<file path="src/rtl/seq_alu_pkg.sv">
// Shared definitions for the sequential ALU: operation codes and the one-hot FSM encoding.
package seq_alu_pkg;

    localparam int unsigned STATE_BITS = 17;

    typedef enum logic [1:0] {
        OP_ADD = 2'b00,
        OP_SUB = 2'b01,
        OP_MUL = 2'b10,
        OP_DIV = 2'b11
    } op_e;

    // Each state value carries a single set bit at its state index.
    typedef enum logic [STATE_BITS-1:0] {
        S_IDLE        = 17'h00001,
        S_LOAD_A      = 17'h00002,
        S_LOAD_B      = 17'h00004,
        S_DISPATCH    = 17'h00008,
        S_ADD         = 17'h00010,
        S_SUB         = 17'h00020,
        S_MUL_INIT    = 17'h00040,
        S_MUL_TEST    = 17'h00080,
        S_MUL_ADD     = 17'h00100,
        S_MUL_SHIFT   = 17'h00200,
        S_MUL_CNT     = 17'h00400,
        S_DIV_INIT    = 17'h00800,
        S_DIV_SHIFT   = 17'h01000,
        S_DIV_SUB     = 17'h02000,
        S_DIV_RESTORE = 17'h04000,
        S_DIV_CNT     = 17'h08000,
        S_DONE        = 17'h10000
    } state_e;

endpackage

</file>
<file path="src/rtl/adder_rca.sv">
// Ripple-carry adder with carry-in; the single arithmetic unit shared by every ALU operation.
module adder_rca #(
    parameter int unsigned WIDTH = 8
) (
    input  logic [WIDTH-1:0] a,
    input  logic [WIDTH-1:0] b,
    input  logic             cin,
    output logic [WIDTH-1:0] sum,
    output logic             cout
);

    logic [WIDTH:0] carry;

    always_comb begin
        carry    = '0;
        sum      = '0;
        carry[0] = cin;
        for (int unsigned i = 0; i < WIDTH; i++) begin
            sum[i]       = a[i] ^ b[i] ^ carry[i];
            carry[i+1]   = (a[i] & b[i]) | (carry[i] & (a[i] ^ b[i]));
        end
    end

    assign cout = carry[WIDTH];

endmodule

</file>
<file path="src/rtl/seq_alu.sv">
// Multi-cycle 8-bit ALU: serial operand load, one-hot FSM sequencing add/sub,
// shift-add multiply and restoring divide over one shared ripple-carry adder.
module seq_alu
    import seq_alu_pkg::*;
#(
    parameter int unsigned WIDTH    = 8,
    parameter int unsigned N_STATES = 17
) (
    input  logic                clk,
    input  logic                reset,
    input  logic                BEGIN,
    input  logic [1:0]          op_code,
    input  logic [WIDTH-1:0]    inbus,
    output logic [WIDTH-1:0]    outbus,
    output logic                END,
    output logic [N_STATES-1:0] act_state_debug,
    output logic [N_STATES-1:0] next_state_debug
);

    state_e           state, state_next;
    op_e              op_q;
    logic [WIDTH-1:0] a_q, b_q, r_q, q_q;
    logic [WIDTH:0]   acc_q;   // mul: {carry, acc}; div: 9-bit remainder, bit WIDTH is sign after subtract
    logic [3:0]       cnt_q;

    logic [WIDTH-1:0] add_a, add_b, add_sum;
    logic             add_cin, add_cout;

    adder_rca #(.WIDTH(WIDTH)) u_adder (
        .a    (add_a),
        .b    (add_b),
        .cin  (add_cin),
        .sum  (add_sum),
        .cout (add_cout)
    );

    always_comb begin
        add_a   = a_q;
        add_b   = b_q;
        add_cin = 1'b0;
        case (state)
            S_SUB: begin
                add_b   = ~b_q;
                add_cin = 1'b1;
            end
            S_MUL_ADD: begin
                add_a = acc_q[WIDTH-1:0];
                add_b = a_q;
            end
            S_DIV_SUB: begin
                add_a   = acc_q[WIDTH-1:0];
                add_b   = ~b_q;
                add_cin = 1'b1;
            end
            S_DIV_RESTORE: begin
                add_a = acc_q[WIDTH-1:0];
                add_b = b_q;
            end
            default: ;
        endcase
    end

    always_comb begin
        state_next = state;
        case (state)
            S_IDLE:        if (BEGIN) state_next = S_LOAD_A;
            S_LOAD_A:      state_next = S_LOAD_B;
            S_LOAD_B:      state_next = S_DISPATCH;
            S_DISPATCH: begin
                case (op_q)
                    OP_ADD:  state_next = S_ADD;
                    OP_SUB:  state_next = S_SUB;
                    OP_MUL:  state_next = S_MUL_INIT;
                    default: state_next = S_DIV_INIT;
                endcase
            end
            S_ADD, S_SUB:  state_next = S_DONE;
            S_MUL_INIT:    state_next = S_MUL_TEST;
            S_MUL_TEST:    state_next = q_q[0] ? S_MUL_ADD : S_MUL_SHIFT;
            S_MUL_ADD:     state_next = S_MUL_SHIFT;
            S_MUL_SHIFT:   state_next = S_MUL_CNT;
            S_MUL_CNT:     state_next = (cnt_q == 4'd7) ? S_DONE : S_MUL_TEST;
            S_DIV_INIT:    state_next = (b_q == '0) ? S_DONE : S_DIV_SHIFT;
            S_DIV_SHIFT:   state_next = S_DIV_SUB;
            S_DIV_SUB:     state_next = S_DIV_RESTORE;
            S_DIV_RESTORE: state_next = S_DIV_CNT;
            S_DIV_CNT:     state_next = (cnt_q == 4'd7) ? S_DONE : S_DIV_SHIFT;
            S_DONE:        state_next = S_IDLE;
            default:       state_next = S_IDLE;
        endcase
    end

    always_ff @(posedge clk or posedge reset) begin
        if (reset) state <= S_IDLE;
        else       state <= state_next;
    end

    always_ff @(posedge clk or posedge reset) begin
        if (reset) begin
            op_q  <= OP_ADD;
            a_q   <= '0;
            b_q   <= '0;
            r_q   <= '0;
            q_q   <= '0;
            acc_q <= '0;
            cnt_q <= '0;
        end else begin
            case (state)
                S_IDLE:       if (BEGIN) op_q <= op_e'(op_code);
                S_LOAD_A:     a_q <= inbus;
                S_LOAD_B:     b_q <= inbus;
                S_ADD, S_SUB: r_q <= add_sum;
                S_MUL_INIT: begin
                    acc_q <= '0;
                    q_q   <= b_q;
                    cnt_q <= '0;
                end
                S_MUL_ADD:    acc_q <= {add_cout, add_sum};
                S_MUL_SHIFT: begin
                    acc_q <= {1'b0, acc_q[WIDTH:1]};
                    q_q   <= {acc_q[0], q_q[WIDTH-1:1]};
                end
                S_MUL_CNT, S_DIV_CNT: begin
                    cnt_q <= cnt_q + 4'd1;
                    if (cnt_q == 4'd7) r_q <= q_q;
                end
                S_DIV_INIT: begin
                    acc_q <= '0;
                    q_q   <= a_q;
                    cnt_q <= '0;
                    if (b_q == '0) r_q <= '1;
                end
                S_DIV_SHIFT: begin
                    acc_q <= {acc_q[WIDTH-1:0], q_q[WIDTH-1]};
                    q_q   <= {q_q[WIDTH-2:0], 1'b0};
                end
                // Remainder stays within one sign bit of range, so bit WIDTH minus borrow gives the sign.
                S_DIV_SUB:    acc_q <= {acc_q[WIDTH] ^ ~add_cout, add_sum};
                S_DIV_RESTORE: begin
                    if (acc_q[WIDTH]) begin
                        acc_q  <= {1'b0, add_sum};
                        q_q[0] <= 1'b0;
                    end else begin
                        q_q[0] <= 1'b1;
                    end
                end
                default: ;
            endcase
        end
    end

    assign outbus           = r_q;
    assign END              = (state == S_DONE);
    assign act_state_debug  = state;
    assign next_state_debug = state_next;

endmodule

</file>
<file path="config.mk">
export PLATFORM = ihp-sg13g2
export DESIGN_NAME = seq_alu
export DESIGN_NICKNAME = d
export VERILOG_FILES = /design/src/rtl/seq_alu_pkg.sv /design/src/rtl/adder_rca.sv /design/src/rtl/seq_alu.sv
export SDC_FILE = /design/constraint.sdc
export NUM_CORES = 1
export LEC_CHECK = 0
export BUFFER_PORTS_ARGS = -buffer_cell sg13g2_buf_2
export CAP_MARGIN = 15
export CORE_MARGIN = 20
export CORE_UTILIZATION = 55
export DETAILED_ROUTE_END_ITERATION = 8
export HOLD_SLACK_MARGIN = 0.12
export MAX_ROUTING_LAYER = Metal4
export PLACE_DENSITY = 0.78
export SYNTH_ARGS = -nofsm -noshare
export SYNTH_HDL_FRONTEND = slang
export SYNTH_HIERARCHICAL = 1
export SYNTH_SLANG_ARGS = --single-unit
</file>
<file path="constraint.sdc">
create_clock -name clk -period 4.1 [get_ports clk]
set_clock_uncertainty 0.1 [all_clocks]
set_input_delay 0.205 -clock clk [delete_from_list [all_inputs] [get_ports clk]]
set_output_delay 0.205 -clock clk [all_outputs]
set_load 0.01 [all_outputs]
</file>
==> results by group <==
Drt
  • Detailed Route WL: 15400 um
  • Number of remaining DRC errors: 0
  • First-iteration detailed-routing DRC count: 279
  • Final ANT Viol Nets: 0
  • Pre-antenna DRT Iters: 4
  • Routed length per instance: 27.9 um
  • Via count: 3774
  • Vias per std cell: 6.86

Critical path
  • Worst Setup Start Kind: flop
  • Critical Path AT: 3.48 ns
  • Worst Path Buf+Inv: 0
  • Delay-heaviest family, CP: simple AND/OR/NAND/NOR gates
  • CP required: 4.22 ns
  • Reg2reg end: outbus[7]$_DFFE_PP0P_
  • Critical-path cell list: nor4_2, nand3_1, nor4_1, or2_1, nor2_1, a21o_1, nor3_1, or4_1, a22oi_1, o21ai_1, xnor2_1, or2_1, mux2_1, mux2_1
  • CP Capture Type: flop
  • Worst reg-to-reg path cell count: 14
  • Crit path largest cell delay: 0.54 ns
  • Critical-path maximum fanout: 8
  • WS Path Type: reg2reg
  • Slowest-stage cell, CP: nor4_1
  • Reg2reg setup slack: 0.73 ns
  • R2r startpoint: act_state_debug[4]$_DFF_PP0_

Logic synthesis
  • Avg Cell Area, Syn: 16.0 sq um
  • Top-count cell post-synth: dfrbpq_1
  • Synth Flop Type: dfrbpq_1
  • Synth cell count leaders: dfrbpq_1, nand2_1, inv_1
  • Cells after Synth: 454
  • FF+latch count, synth: 64
  • Yosys top cell by area: dfrbpq_1
  • Syn_nets: 467
  • Synth top area cells: dfrbpq_1, mux2_1, a221oi_1
  • Register area share after synthesis: 43.1%
  • Post-synth cell types: 29
  • Yosys Warn Count: 4
  • Share of the synthesized area in the top cell type: 43.1%
  • Post-Syn Area: 7270 sq um

Floorplanning
  • Rows: 29
  • Die Y: 155 um
  • Die width: 155 um
  • Die area: 24000 sq um
  • Initial Utilization: 57.8%
  • IO Count: 56
  • Tap Count: 0
  • Core box area: 12600 sq um

Placement
  • Dpl ws: 0.819 ns
  • Routability cong.: 0.636
  • Port Buf Inserts: 55
  • Placed cell count: 519
  • HPWL Detailed: 11900 um
  • Post-placement cell area: 7810 sq um

Layout
  • Multi-input gate area: 3760 sq um
  • Share of cells above drive strength 1: 14.9%
  • Fin cells: 550
  • Area grow syn2layout: 16.0%
  • Post-route cell area: 8430 sq um
  • Final core occ: 67.0%
  • Register area: 3140 sq um
  • Filler Cell Count: 599
  • # diodes: 0
  • Final #Nets: 565

Global routing
  • GR Util All Layers: 12.4%
  • Global-route wire length before repair: 24100 um
  • Initial antenna violation count: 0
  • Largest net degree at the start of global routing: 17
  • Metal3 GRT Util: 14.8%
  • Global Route Metal4 Usage: 0.154%
  • GRT overflow: 0
  • Busiest grt layer: Metal2
  • GR Util Metal2: 21.4%
  • Number of global-route vias before repair: 3715

Clocking
  • Worst-Skew Late Latency: 0.33 ns
  • CTS tree: done
  • Clock net sink count: 64
  • Clock transition at the registers of the reported paths: 0.03 ns
  • Maximum clock insertion buffer count: 2
  • Root Driver: buf_4
  • H-tree depth: 4
  • Num CTS Buffers: 17
  • Setup bufs post-CTS: 0

Timing
  • Crit share post-route: 82.2%
  • Slew Viols, Final: 0
  • Final setup viols: 0
  • Fin Setup TNS: 0 ns
  • Max-fanout violation count: 1
  • RSZ-0062 raised after global routing: false
  • Final worst slack: 0.731 ns
  • Min Tclk post-route: 3.37 ns
  • Worst-margin pin slew: 0.681 ns
  • Worst slew margin: 72.9%
  • Fmax achieved: 297 MHz
  • Hold Vio Cnt, Final: 0

Pwr
  • Peak supply drop: 7.54 mV
  • Pwr/cell area: 312 nW/um^2
  • Leak Pwr: 315 nW

Outcome
  • Status: complete, but fails checks
  • Failing checks: max-fanout violations

Worst hold path
  • Min-delay worst type: reg2reg
  • Worst min-delay path startpoint: cnt_q[1]$_DFFE_PP0P_
  • WHS Path Cells: 2
  • WHS Endpoint: cnt_q[1]$_DFFE_PP0P_

Job
  • Max Cap Viol: 0
-- sequential cells by signal, indices dropped and copies added, names as in the netlist --
| signal | cells |
|---|---|
| op_q | 2 |
| acc_q | 9 |
| cnt_q | 4 |
| a_q | 8 |
| q_q | 8 |
| act_state_debug | 17 |
| b_q | 8 |
| outbus | 8 |
-- timing repair --
item,CTS,global route
hold buffers,14,0
resized for setup,0,0
hold endpoints to repair,21,0
-- worst reg2reg max path, stage delays in order (launching register included) --
cell,delay (ns)
dfrbpq_1,0.22
nor4_2,0.24
nand3_1,0.39
nor4_1,0.54
or2_1,0.26
nor2_1,0.15
a21o_1,0.23
nor3_1,0.19
or4_1,0.14
a22oi_1,0.16
o21ai_1,0.16
xnor2_1,0.11
or2_1,0.12
mux2_1,0.12
mux2_1,0.11
-- layout make-up --
| class | instances | area share, % |
|---|---|---|
| sequential | 64 | 37.2 |
| inverter | 38 | 2.45 |
| clock buffer | 17 | 4.65 |
| multi-input combinational | 333 | 44.6 |
| timing repair buffer | 98 | 11.1 |
-- worst max-delay path by stage --
stage | startpoint | to | slack [ns] | cells past startpoint
after global placement | act_state_debug[4]$_DFF_PP0_ | outbus[7]$_DFFE_PP0P_ | 0.93 | 14
final | act_state_debug[4]$_DFF_PP0_ | outbus[7]$_DFFE_PP0P_ | 0.73 | 14
after global routing | act_state_debug[5]$_DFF_PP0_ | outbus[7]$_DFFE_PP0P_ | 0.53 | 14
after CTS | act_state_debug[4]$_DFF_PP0_ | outbus[7]$_DFFE_PP0P_ | 0.82 | 14
after detailed placement | act_state_debug[4]$_DFF_PP0_ | outbus[7]$_DFFE_PP0P_ | 0.82 | 14
after floorplan | act_state_debug[4]$_DFF_PP0_ | outbus[7]$_DFFE_PP0P_ | 1.31 | 16
-- power by group --
part           internal [W]  switching (W)  total (W)
Combinational      0.000429       0.000468   0.000898
Clock              0.000293       0.000168   0.000461
Sequential          0.00113       0.000141    0.00127
-- kinds of logic after synthesis --
| kind of cell | count (synthesis) | share of synthesized area [%] |
|---|---|---|
| simple gates | 172 | 22.4 |
| compound gates | 107 | 16.8 |
| flops | 64 | 43.1 |
| buf+inv | 57 | 5.19 |
| mux | 35 | 8.74 |
| xor+xnor | 19 | 3.79 |
-- stage by stage --
step	power [W]	hold slack, ns
after floorplan	0.00189	0.171
after global placement	0.00209	0.190
after detailed placement	0.00212	0.195
after CTS	0.00261	0.204
after global routing	0.00276	0.227
final	0.00263	0.203
-- routing by layer --
metal   wire length, um  vias up
Metal1                -     1892
Metal2             7330     1750
Metal3             7370      132
Metal4              666        0
Metal5                0        -
-- cells in the final DEF (no fill, tap or decap), drive strengths merged --
cell type    instances
nand3                9
nand2b              10
nor3                26
buf                101
nand4                3
nor4                26
inv                 38
or4                  2
xnor2               14
mux2                35
nand2               40
a21oi                9
and2                 8
or3                  1
and3                 7
a22oi               14
nor2b                4
dlygate4sd3         14
or2                 11
o21ai               37
nor2                25
a221oi              26
a21o                21
xor2                 5
dfrbpq              64
No activity file was read; power rests on OpenSTA's default activity.
